<file path="config.mk">
export PLATFORM = asap7
export DESIGN_NAME = wave_seq_ctrl
export DESIGN_NICKNAME = d
export VERILOG_FILES = /design/src/rtl/wave_seq_ctrl.sv
export SDC_FILE = /design/constraint.sdc
export NUM_CORES = 1
export LEC_CHECK = 0
export BUFFER_PORTS_ARGS = -buffer_cell BUFx2_ASAP7_75t_R
export CORE_AREA = 1 1 10.9 11.1
export CORNER = TC
export DETAILED_ROUTE_END_ITERATION = 16
export DIE_AREA = 0 0 11.9 12.1
export PLACE_DENSITY = 0.83
export SETUP_SLACK_MARGIN = 50.0
export SLEW_MARGIN = 25
export SYNTH_ARGS = -nofsm -noshare
export SYNTH_HDL_FRONTEND = slang
export SYNTH_SLANG_ARGS = --single-unit
</file>
<file path="constraint.sdc">
# times in ps, capacitances in fF
create_clock -name clk -period 740 [get_ports clk]
set_clock_uncertainty 20 [all_clocks]
set_input_delay 111 -clock clk [delete_from_list [all_inputs] [get_ports clk]]
set_output_delay 111 -clock clk [all_outputs]
set_load 10 [all_outputs]
</file>
<file path="src/rtl/wave_seq_ctrl.sv">
// Waveform sequencing controller: phase accumulator driving the LUT address and select, with registered sample capture.
// Latency: smp_data carries the LUT value of the step cycle one cycle later; wrap is registered alongside it.
// Backpressure: a step happens only when the sample slot is free; while smp_valid & !smp_ready, acc and the sample hold.
//
// Ports:
//   clk, rst              - clock; asynchronous active-high reset
//   cfg_valid/cfg_ready   - configuration handshake (cfg_sel, cfg_ftw)
//   run                   - level enable for sample generation
//   count, sel            - LUT address (acc top byte) and active waveform select
//   lut_phase             - combinational LUT output for (count, sel)
//   smp_valid/ready/data  - sample stream toward the DAC interface
//   wrap                  - one-cycle pulse aligned with the first count of a new period
module wave_seq_ctrl #(
    parameter int ACC_W = 16
) (
    input  logic             clk,
    input  logic             rst,
    input  logic             cfg_valid,
    output logic             cfg_ready,
    input  logic [1:0]       cfg_sel,
    input  logic [ACC_W-1:0] cfg_ftw,
    input  logic             run,
    output logic [7:0]       count,
    output logic [1:0]       sel,
    input  logic [7:0]       lut_phase,
    output logic             smp_valid,
    input  logic             smp_ready,
    output logic [7:0]       smp_data,
    output logic             wrap
);

    typedef enum logic [1:0] {
        IDLE  = 2'd0,
        RUN   = 2'd1,
        DRAIN = 2'd2
    } state_t;

    state_t           state;
    logic [ACC_W-1:0] acc;
    logic [1:0]       act_sel;
    logic [ACC_W-1:0] act_ftw;
    logic [1:0]       pend_sel;
    logic [ACC_W-1:0] pend_ftw;
    logic             pend;

    logic [ACC_W:0]   acc_sum;
    logic             slot_free;
    logic             cfg_acc;
    logic             run_apply;

    assign count     = acc[ACC_W-1 -: 8];
    assign sel       = act_sel;
    assign cfg_ready = (state == IDLE) || ((state == RUN) && !pend);
    assign cfg_acc   = cfg_valid && cfg_ready;
    assign slot_free = !smp_valid || smp_ready;

    // Extra MSB captures the carry-out that marks the end of a period.
    assign acc_sum = {1'b0, acc} + {1'b0, act_ftw};

    // Pending config is applied on a wrapping step; with a zero tuning word
    // no wrap can ever happen, so it is applied straight away instead.
    assign run_apply = pend &&
                       ((run && slot_free && acc_sum[ACC_W]) || (act_ftw == '0));

    always_ff @(posedge clk or posedge rst) begin
        if (rst) begin
            state     <= IDLE;
            acc       <= '0;
            act_sel   <= 2'b00;
            act_ftw   <= '0;
            pend_sel  <= 2'b00;
            pend_ftw  <= '0;
            pend      <= 1'b0;
            smp_valid <= 1'b0;
            smp_data  <= 8'h00;
            wrap      <= 1'b0;
        end else begin
            wrap <= 1'b0;
            case (state)
                IDLE: begin
                    acc <= '0;
                    if (cfg_acc) begin
                        act_sel <= cfg_sel;
                        act_ftw <= cfg_ftw;
                    end
                    if (run) begin
                        state <= RUN;
                    end
                end
                RUN: begin
                    if (!run) begin
                        // No further steps; let an outstanding sample drain.
                        state <= DRAIN;
                        if (smp_ready) begin
                            smp_valid <= 1'b0;
                        end
                    end else if (slot_free) begin
                        smp_data  <= lut_phase;
                        smp_valid <= 1'b1;
                        acc       <= acc_sum[ACC_W-1:0];
                        wrap      <= acc_sum[ACC_W];
                    end
                    if (run_apply) begin
                        act_sel <= pend_sel;
                        act_ftw <= pend_ftw;
                        pend    <= 1'b0;
                    end
                    // Accept only happens with pend clear, so it never races the apply.
                    if (cfg_acc) begin
                        pend_sel <= cfg_sel;
                        pend_ftw <= cfg_ftw;
                        pend     <= 1'b1;
                    end
                end
                DRAIN: begin
                    if (smp_valid) begin
                        if (smp_ready) begin
                            smp_valid <= 1'b0;
                        end
                    end else begin
                        state <= IDLE;
                        acc   <= '0;
                        if (pend) begin
                            act_sel <= pend_sel;
                            act_ftw <= pend_ftw;
                            pend    <= 1'b0;
                        end
                    end
                end
                default: begin
                    state <= IDLE;
                end
            endcase
        end
    end

endmodule
</file>
# [Yosys cells after proc, flatten, opt, wreduce, memory -nomap -nowiden]
# Index checks and enable logic that the tools add are counted.
[word_totals] wordCells=76 output_inout_bits=21 regBits=65
[classes] n_eq_ne=13 n_reduce_logical=21 mux=31 addsub=1
[ops] operator="$mux 16" n=7
[ops] operator="$pmux 16 s3" n=2
[ops] operator="$add 16x16->17" n=1
[ops] operator="$logic_not 16->1" n=1
[ops] operator="$ne 2x2->1 const B" n=8
[ops] operator="$mux 2" n=7
[ops] operator="$pmux 2 s3" n=2
[ops] operator="$reduce_and 3->1" n=4
[ops] operator="$mux 1" n=11
[ops] operator="$ne 3x3->1 const B" n=3
[ops] operator="$logic_and 1x1->1" n=5
[ops] operator="$reduce_and 5->1" n=1
[ops] operator="$pmux 1 s2" n=2
[ops] operator="$reduce_and 4->1" n=1
[ops] operator="$logic_or 1x1->1" n=3
[ops] operator="$reduce_bool 3->1" n=1
[ops] operator="$eq 2x1->1 const B" n=1
[ops] operator="$eq 2x2->1 const B" n=1
[ops] operator="$logic_not 1->1" n=2
[ops] operator="$logic_not 2->1" n=1
[ops] operator="$reduce_and 2->1" n=1
[ops] operator="$reduce_bool 2->1" n=1

# [Logic depth before layout (Yosys ltp)]
# Gate-level depths: netlist of the first run.
[logic_depth] depth_word=9 ltp_mapped=11 depth_no_buf=9

# [Least setup slack after synthesis of the first run]
# No wires, ideal clock.
[synth_path] path_type="flip-flop to flip-flop" from="reg act_ftw[0]" to="reg act_ftw[5]" setup_ps=18.8 n_path_buf=2 path_stages_with_launch=12 slack_ps=330.7 arrival_time_ps=370.5 synth_period_minus_slack_ps=409.3 t_required_ps=701.2 cell_sequence="DFFASRHQNx1 NOR2x1 FAx1 MAJx2 MAJx2 OA221x2 OA211x2 AO21x1 BUFx6f BUFx12f NAND2x1 OA21x2"
[synth_between] elab_chain_len=6 word_cells_on_any_way=7
[synth_lines] item="from (decl)" line_no="41" text="logic [ACC_W-1:0] act_ftw;"
[synth_lines] item="from (signal assigned)" line_no="84" text="act_ftw <= cfg_ftw;"
[synth_lines] item="from (signal assigned)" line_no="105" text="act_ftw <= pend_ftw;"
[synth_lines] item="from (signal assigned)" line_no="125" text="act_ftw <= pend_ftw;"
[synth_lines] item="$add 16x16->17" line_no="58" text="assign acc_sum = {1'b0, acc} + {1'b0, act_ftw};"
[synth_lines] item="$logic_and 1x1->1" line_no="63" text="((run && slot_free && acc_sum[ACC_W]) || (act_ftw == '0));"
[synth_lines] item="$logic_or 1x1->1 *" line_no="63"
[synth_lines] item="$logic_and 1x1->1 *" line_no="62" text="assign run_apply = pend &&"
[synth_lines] item="$ne 2x2->1 (no line) *"
[synth_lines] item="$reduce_and 5->1 (no line) *"
# Every way passes the cells marked *; elsewhere a longest branch is shown, timed or not.
# A chain may end at the register's enable or synchronous reset.

# [Final worst setup path of the first run]
[layout_path] from="reg act_ftw[0]" to="reg act_ftw[7]"
# Same word-level chain as after synthesis.

==> results of run 1 <==
==> power groups by stage <==
stage	logic [mW]	registers [mW]	clock network [mW]
floorplan	0.468	0.216	0
global placement	0.463	0.238	0
detailed placement	0.469	0.239	0
CTS	0.471	0.236	0.0768
global route	0.490	0.241	0.0803
finish	0.471	0.237	0.0761
==> synth_stat cells, drive strengths merged (4+ instances only) <==
master / instances
MAJ: 9
AND3: 4
XOR2: 7
NAND2: 50
OR3: 16
OA21: 67
AND2: 17
BUF: 36
OAI21: 13
OR2: 20
OR4: 5
OA22: 6
AO22: 4
XNOR2: 20
INV: 30
DFFASRHQN: 65
AO21: 23
AND4: 5
OA211: 5
NOR2: 8
==> critical path, stage by stage (launching register included) <==
cell and delay (ps):
DFFASRHQNx1 87, NOR2x1 23, FAx1 29, MAJx2 36
MAJx2 32, OA221x2 40, OA211x2 40, AO21x1 24
BUFx3 49, NAND2x1 26, OA21x2 25
==> state kept, by name, indices dropped and copies added, names as in the netlist <==
register   flops
smp_data       8
pend           1
state          2
smp_valid      1
pend_ftw      16
pend_sel       2
acc           16
act_ftw       16
wrap           1
sel            2
==> routing by layer <==
layer	routed length (um)	global-route usage [%]	up-vias
M5	35	2.985	0
M7	0	0	-
M1	-	-	1566
M4	96	2.932	43
M6	0	0	0
M3	548	19.92	239
M2	386	21.54	2275
==> worst paths after layout <==
check,startpoint,end,slack (ps),cells past startpoint
min,acc[1],acc[1],44,1
max in group asynchronous,rst,acc[5],570,3
max,act_ftw[0],act_ftw[7],284,10
min reg2reg,acc[1],acc[1],44,1
min in group asynchronous,rst,pend_ftw[12],80,3
max reg2reg,act_ftw[0],act_ftw[7],284,10
==> area by class of cell <==
class	count	area share (%)
tap	74	3.137
multi-input combinational	299	46.69
clock buffer	15	2.501
inverter	30	1.929
tie	65	4.133
sequential	65	35.82
timing repair buffer	54	5.786
==> kinds of logic after synthesis <==
kind of cell,count (synthesis),share of synthesized area [%]
buffers and inverters,66,7.568
XOR/XNOR,27,7.212
other,1,0.07117
AND/OR/NAND/NOR,129,18.86
flip-flops,65,40.09
AO/OA/AOI/OAI,133,23.94
adder cells (fa/ha/maj),10,2.254
==> per-stage QoR <==
stage | hold slack, ps | util, %
CTS | 43.70 | 70.06
global placement | 43.64 | 68.31
floorplan | 40.12 | -
global route | 38.22 | 70.06
finish | 43.53 | 70.06
detailed placement | 45.32 | 68.31
==> results.toml, run 1 <==
[run_status]
outcome = "complete, no violations"

[layout]
multi_input_area_um2 = 32.12
stdcell_count = 602
drive_above_1_share_pct = 41.10
nets = 556
area_growth_pct = 11.93
seq_area_um2 = 24.64
layout_commonest_cell = "OA21x2"
mostFrequentLayoutCells = "67 x OA21x2, 65 x DFFASRHQNx1, 65 x TIEHIx1"
antennaDiodeCount = 0
fin_area_um2 = 68.79
fillCellCount = 526

[pwr]
seq_power_share_pct = 30.2
power_frac_comb_pct = 60.1
p_per_area_nw_per_um2 = 11400
power.leakage_nw = 46.88
switching_share_pct = 42.70
ir_drop_uv = 4911
power.share.clock_pct = 9.7
power.internal_mw = 0.4492
power_mw = 0.7839
p_sw_mw = 0.3347

[sta]
fmax_mhz = 2193
hold_viol = 0
period_share_pct = 61.64
tightest_slew_ps = 197.3
maxSlewHeadroom_pct = 38.35
setup_tns_ps = 0
rsz0062_at_grt = "false"
finalMaxSlewViolations = 0
period_needed_ps = 456.1
setup_slack_ps = 283.9
setup_violations = 0

[clock_tree]
clk_pin_slew_ps = 32
cts-root-buf = "BUFx2"
clock_latency_ps = 63
cts_buffer_depth = 2
cts.sinks = 65
cts_tree = "done"
htree_levels = 3
cts_buffers = 9
cts_hold_buf = 0
cts_resized = 0
cts_setup_buffers = 0

[logic_synthesis]
synthFlopType = "DFFASRHQNx1"
synthTopCellsByArea = "DFFASRHQNx1 40%, OA21x2 11%, NAND2x1 7.1%, XNOR2x2 3.4%, AO21x1 3.3%"
synth_top_area_share_pct = 40.09
yosysSeqAreaShare_pct = 40.09
synthArstFlopShare_pct = 100.0
yosys_register_bits = 65
yosys_warnings = 1
synth_cells = 431
synth.distinct_cells = 37
synth_area_um2 = 61.46
avgSynthCellArea_um2 = 0.1426
netlist.top_cell.by_area = "DFFASRHQNx1"

[worst_setup_path]
critPathRequiredTime_ps = 765
path_max_fanout = 36
worst_setup_path_end_kind = "flip-flop"
setup.worst_path.class = "reg -> reg"
cp-start-kind = "flip-flop"
crit_arrival_ps = 481

[floorplanning]
initial_core_util_pct = 62.59
fp.dieArea_um2 = 144.0
core_area_um2 = 98.18
num_rows = 37
die_y_um = 12.10
ios = 52
die_w_um = 11.90

[placed_design]
dp_hpwl_um = 769.7
gp_congestion = 0.5839
portBuffers = 51
place_area_um2 = 67.07
place_inst = 587
post-place-ws_ps = 294.5

[route]
vias = 4123
drt_iter0_drc = 109
finalWirelength_um = 1067
antenna_left = 0
drtPass1Iterations = 4
wl_per_cell_um = 1.772
drc = 0
viasPerCell = 6.849

[run]
cap_viol_max_count = 0

[global_routing]
grt_util_all_layers_pct = 9.659
grt_max_degree = 66
grt_pass1_wl_um = 1826
grt_pass1_vias = 4065
grt_overflow = 0

[worst_hold_path]
hp-class = "reg -> reg"
No activity file was read; power rests on OpenSTA's default activity.
==> run 2: changes to the inputs <==
- CORE_AREA: 1 1 10.9 11.1 -> 1 1 11.3 11.5
- DIE_AREA: 0 0 11.9 12.1 -> 0 0 12.3 12.5
- PLACE_DENSITY: 0.83 -> 0.77
- clock period: 740 -> 430 ps (I/O delays scaled with it)
==> run 2 against run 1 <==
Effect of this change: non-clock buffer count grew 39; via count rose by 5.4%; cell count up 7.0%; routed wire length is 7.8% higher; setup slack got worse by 260 ps.
==> results.toml, run 2 (synthesis gave the netlist of run 1 again) <==
[run_status]
outcome = "complete, no violations"

[route]
antenna_left = 0
wl_m3_um = 570
finalWirelength_um = 1150
drtPass1Iterations = 4
wl_m2_um = 441
drt_iter0_drc = 92
wl_per_cell_um = 1.786
m4_length_um = 100
viasPerCell = 6.748
drc = 0
vias = 4346

[floorplanning]
die_w_um = 12.30
core_area_um2 = 105.3
num_rows = 38
fp.dieArea_um2 = 153.8
die_y_um = 12.50
ios = 52
initial_core_util_pct = 58.38

[pwr]
ir_drop_uv = 9464
p_per_area_nw_per_um2 = 19480
power_mw = 1.417
power.leakage_nw = 51.90

[layout]
mostFrequentLayoutCells = "82 x BUFx2, 67 x OA21x2, 65 x DFFASRHQNx1, 65 x TIEHIx1, 44 x NAND2x1"
nets = 595
reg.largest.list = "acc x16, act_ftw x16, pend_ftw x16"
antennaDiodeCount = 0
layout_commonest_cell = "BUFx2"
area_growth_pct = 18.36
drive_above_1_share_pct = 46.65

[worst_setup_path]
crit_top_cell = "MAJx2"
cp_top_family = "compound AO/OA/AOI/OAI gates"
critPathRequiredTime_ps = 457
path_max_fanout = 5
crit_chain = "NOR2x1 -> FAx1 -> MAJx2 -> MAJx2 -> OA221x2 -> OA211x2 -> AO21x2 -> BUFx6f -> NAND2x1 -> OA21x2"
regToRegSetupSlack_ps = 23
setup.worst_path.class = "reg -> reg"
slowest_stage = "DFFASRHQNx1"
crit_path_max_incr_delay_ps = 73
worst_setup_path_end_kind = "flip-flop"
cp-start-kind = "flip-flop"
crit_buf_inv = 1
crit_arrival_ps = 434

[global_routing]
grt_overflow = 0
grt_max_degree = 38
grt_util_all_layers_pct = 9.356
grt_pass1_vias = 3987
grt_pass1_wl_um = 1863

[sta]
setup_violations = 0
rsz0062_at_grt = "true"
hold_viol = 0
period_share_pct = 94.67
maxSlewHeadroom_pct = 47.35
setup_tns_ps = 0
fmax_mhz = 2457
tightest_slew_ps = 168.5
finalMaxSlewViolations = 0
period_needed_ps = 407.1

[clock_tree]
cts_tree = "done"
htree_levels = 3
cts.sinks = 65
clock_latency_ps = 64
cts_buffer_depth = 2
clk_pin_slew_ps = 32
cts-root-buf = "BUFx2"
cts_buffers = 9

[placed_design]
gp_congestion = 0.5866
portBuffers = 51
dp_hpwl_um = 792.4

[worst_hold_path]
hp-class = "in -> async"

[run]
cap_viol_max_count = 0
-- run 2: changes by cell type in the layout (fill, tap and decap cells not counted), sizes merged --
cell,change
INV,+1
BUF,+39
-- run 2: area by class of cell --
type / instances / area [um^2]
Tie cell: 65 / 2.843
Timing Repair Buffer: 93 / 7.698
Sequential cell: 65 / 24.64
Clock buffer: 15 / 1.429
Tap cell: 76 / 2.216
Inverter: 30 / 1.341
Fill cell: 545 / 32.53
Clock inverter: 1 / 0.08748
Multi-Input combinational cell: 299 / 32.48
-- run 2: report_power, final --
part / switching (mW) / total [mW] / internal (mW) / leakage [nW]
logic: 0.440 / 0.903 / 0.463 / 38.5
registers: 0.100 / 0.396 / 0.296 / 11.7
clock network: 0.0639 / 0.118 / 0.0539 / 1.71
-- run 2: per-stage QoR --
| step | hold WS [ps] | std cells | setup slack [ps] | cell area [um^2] | util, % |
|---|---|---|---|---|---|
| 6_report | 3.095 | 644 | 22.92 | 72.74 | 69.10 |
| 4_1_cts | 4.075 | 639 | 20.37 | 71.79 | 68.20 |
| 3_3_place_gp | 43.63 | 596 | 20.68 | 67.91 | 64.52 |
| 2_1_floorplan | 40.12 | 495 | 20.95 | 64.31 | - |
| 3_5_place_dp | 44.69 | 596 | 12.01 | 67.91 | 64.52 |
| 5_1_grt | 3.430 | 644 | 17.41 | 72.74 | 69.10 |
-- run 2: final timing paths --
| kind | startpoint | end | cells after the start |
|---|---|---|---|
| min | rst | state[0] | 2 |
| max in group asynchronous | rst | pend_ftw[3] | 3 |
| min in group clk | smp_ready | smp_valid | 3 |
| max reg2reg | acc[0] | act_ftw[13] | 10 |
| max | acc[0] | act_ftw[13] | 10 |
| min reg2reg | pend | pend | 1 |
-- run 2: timing repair --
action / 4_1_cts / 5_1_grt
hold buffers: 19 / 0
resized for setup: 10 / 10
setup buffers: 5 / 4
endpoints found under the hold margin: 19 / 0
cloned: 3 / 1
pin swaps: 6 / 5
endpoints found under the setup margin: 19 / 20
-- run 2: worst register-to-register path: stages (launching register included) --
cell	delay [ps]
DFFASRHQNx1	73
NOR2x1	22
FAx1	29
MAJx2	36
MAJx2	30
OA221x2	39
OA211x2	37
AO21x2	40
BUFx6f	29
NAND2x1	12
OA21x2	25
-- run 2: layer usage --
metal | up-vias | share of wire (%) | global-route usage [%]
M7 | - | 0 | 0
M1 | 1644 | - | -
M4 | 41 | 8.7 | 2.775
M5 | 0 | 3.2 | 2.834
M2 | 2407 | 38 | 21.80
M3 | 254 | 50 | 18.50
M6 | 0 | 0 | 0
==> run 3: changes to the inputs <==
- CORE_AREA: 1 1 11.3 11.5 -> 1 1 10.9 11.1
- CTS_CLUSTER_DIAMETER: default -> 40
- DIE_AREA: 0 0 12.3 12.5 -> 0 0 11.9 12.1
- PLACE_DENSITY: 0.77 -> 0.83
- clock period: 430 -> 470 ps (I/O delays scaled with it)
==> run 3 against run 2 <==
Effect of this change: non-clock buffer count down 19; clock power down 8%; highest routed layer unchanged; die area decreased by 6.3%; largest cell class unchanged.
==> results.toml, run 3 (synthesis gave the netlist of run 1 again) <==
[run_status]
outcome = "complete, no violations"

[pwr]
power_frac_comb_pct = 61.9
p_per_area_nw_per_um2 = 17680
power.share.clock_pct = 8.7
p_sw_mw = 0.5387
seq_power_share_pct = 29.4
power.leakage_nw = 48.89
power.internal_mw = 0.7068
switching_share_pct = 43.25
ir_drop_uv = 7626

[worst_setup_path]
worst_setup_path_end_kind = "flip-flop"
path_max_fanout = 9
slowest_stage = "DFFASRHQNx1"
crit_buf_inv = 1
critPathRequiredTime_ps = 497
regToRegSetupSlack_ps = 62
crit_chain = "NOR2x1 -> FAx1 -> MAJx2 -> MAJx2 -> OA221x2 -> OA211x2 -> AO21x2 -> BUFx4f -> NAND2x1 -> OA21x2"
setup.worst_path.class = "reg -> reg"
crit_arrival_ps = 436
cp_top_family = "compound AO/OA/AOI/OAI gates"
crit_top_cell = "MAJx2"
crit_path_max_incr_delay_ps = 70
cp-start-kind = "flip-flop"

[sta]
setup_tns_ps = 0
tightest_slew_ps = 202.1
fmax_mhz = 2448
hold_viol = 0
hold-worst-slack_ps = 5.206
finalMaxSlewViolations = 0
period_needed_ps = 408.4
setup_violations = 0
period_share_pct = 86.90
maxSlewHeadroom_pct = 36.83
rsz0062_at_grt = "false"

[clock_tree]
htree_levels = 3
cts_buffers = 9
cts-root-buf = "BUFx2"
cts_buffer_depth = 2
clk_pin_slew_ps = 34
clock_latency_ps = 65
cts.sinks = 65
cts_tree = "done"

[layout]
reg.largest.list = "acc x16, act_ftw x16, pend_ftw x16"
area_growth_pct = 14.61
fillCellCount = 502
mostFrequentLayoutCells = "73 x BUFx2, 67 x OA21x2, 65 x DFFASRHQNx1, 65 x TIEHIx1, 50 x NAND2x1"
layout_commonest_cell = "BUFx2"
drive_above_1_share_pct = 43.72
final_util_pct = 71.74
stdcell_count = 623
antennaDiodeCount = 0
nets = 576

[floorplanning]
initial_core_util_pct = 62.59
ios = 52
die_w_um = 11.90
num_rows = 37
die_y_um = 12.10
fp.dieArea_um2 = 144.0
core_area_um2 = 98.18

[route]
drtPass1Iterations = 4
drc = 0
finalWirelength_um = 1112
vias = 4274
drt_iter0_drc = 80
wl_per_cell_um = 1.785
viasPerCell = 6.860
antenna_left = 0

[global_routing]
grt_overflow = 0
grt_pass1_wl_um = 1799
grt_util_all_layers_pct = 9.597
grt_max_degree = 46
grt_pass1_vias = 4015

[worst_hold_path]
hp-class = "in -> reg"

[placed_design]
place_inst = 590
portBuffers = 51
dp_hpwl_um = 787.9
gp_congestion = 0.5852

[run]
cap_viol_max_count = 0
run 3: cell types whose count changed in the layout (fill, tap and decap cells not counted), sizes merged:
cell  previous run  this run
BUF            108        87
INV             31        33
run 3: per-layer routing:
metal | vias to the layer above | global-route usage, % | wire, um
M5 | 0 | 2.587 | 30
M7 | - | 0 | 0
M6 | 0 | 0 | 0
M4 | 38 | 2.761 | 97
M2 | 2381 | 21.64 | 407
M1 | 1611 | - | -
M3 | 244 | 19.99 | 577
run 3: power by group through the flow:
| stage | Sequential [mW] | Clock (mW) | Combinational [mW] |
|---|---|---|---|
| floorplan | 0.341 | 0 | 0.737 |
| detailed placement | 0.373 | 0 | 0.749 |
| global route | 0.373 | 0.114 | 0.801 |
| finish | 0.367 | 0.108 | 0.771 |
| CTS | 0.366 | 0.109 | 0.758 |
| global placement | 0.371 | 0 | 0.738 |
run 3: repair_timing:
| item | in CTS | in global routing |
|---|---|---|
| cloned | 0 | 2 |
| pin swaps | 0 | 1 |
| resized for setup | 0 | 5 |
| setup buffers | 3 | 0 |
| hold endpoints to repair | 0 | 12 |
| endpoints found under the setup margin | 18 | 18 |
| hold buffers | 0 | 12 |
run 3: path summary, 6_finish.rpt:
| check | start | to | depth (start not counted) |
|---|---|---|---|
| max | acc[0] | act_ftw[3] | 10 |
| min | cfg_ftw[10] | pend_ftw[10] | 2 |
| max reg2reg | acc[0] | act_ftw[3] | 10 |
| min reg2reg | pend | pend | 1 |
| max in group asynchronous | rst | state[0] | 3 |
| min in group asynchronous | rst | pend_ftw[13] | 2 |
run 3: final cells by class:
class	count	area (um^2)	area share, %
clock inverter	3	0.2624	0.3726
tie	65	2.843	4.036
multi-input combinational	299	32.13	45.62
tap	74	2.158	3.064
sequential	65	24.64	34.98
timing repair buffer	74	5.774	8.197
clock buffer	13	1.283	1.822
inverter	30	1.341	1.904
run 3: metrics by stage:
step	total power [mW]	cell area (um^2)	setup slack, ps
after global placement	1.109	67.45	59.75
after detailed placement	1.122	67.45	49.75
final	1.246	70.44	61.56
after floorplan	1.078	64.25	60.69
after CTS	1.233	69.26	50.46
after global routing	1.287	70.44	51.91
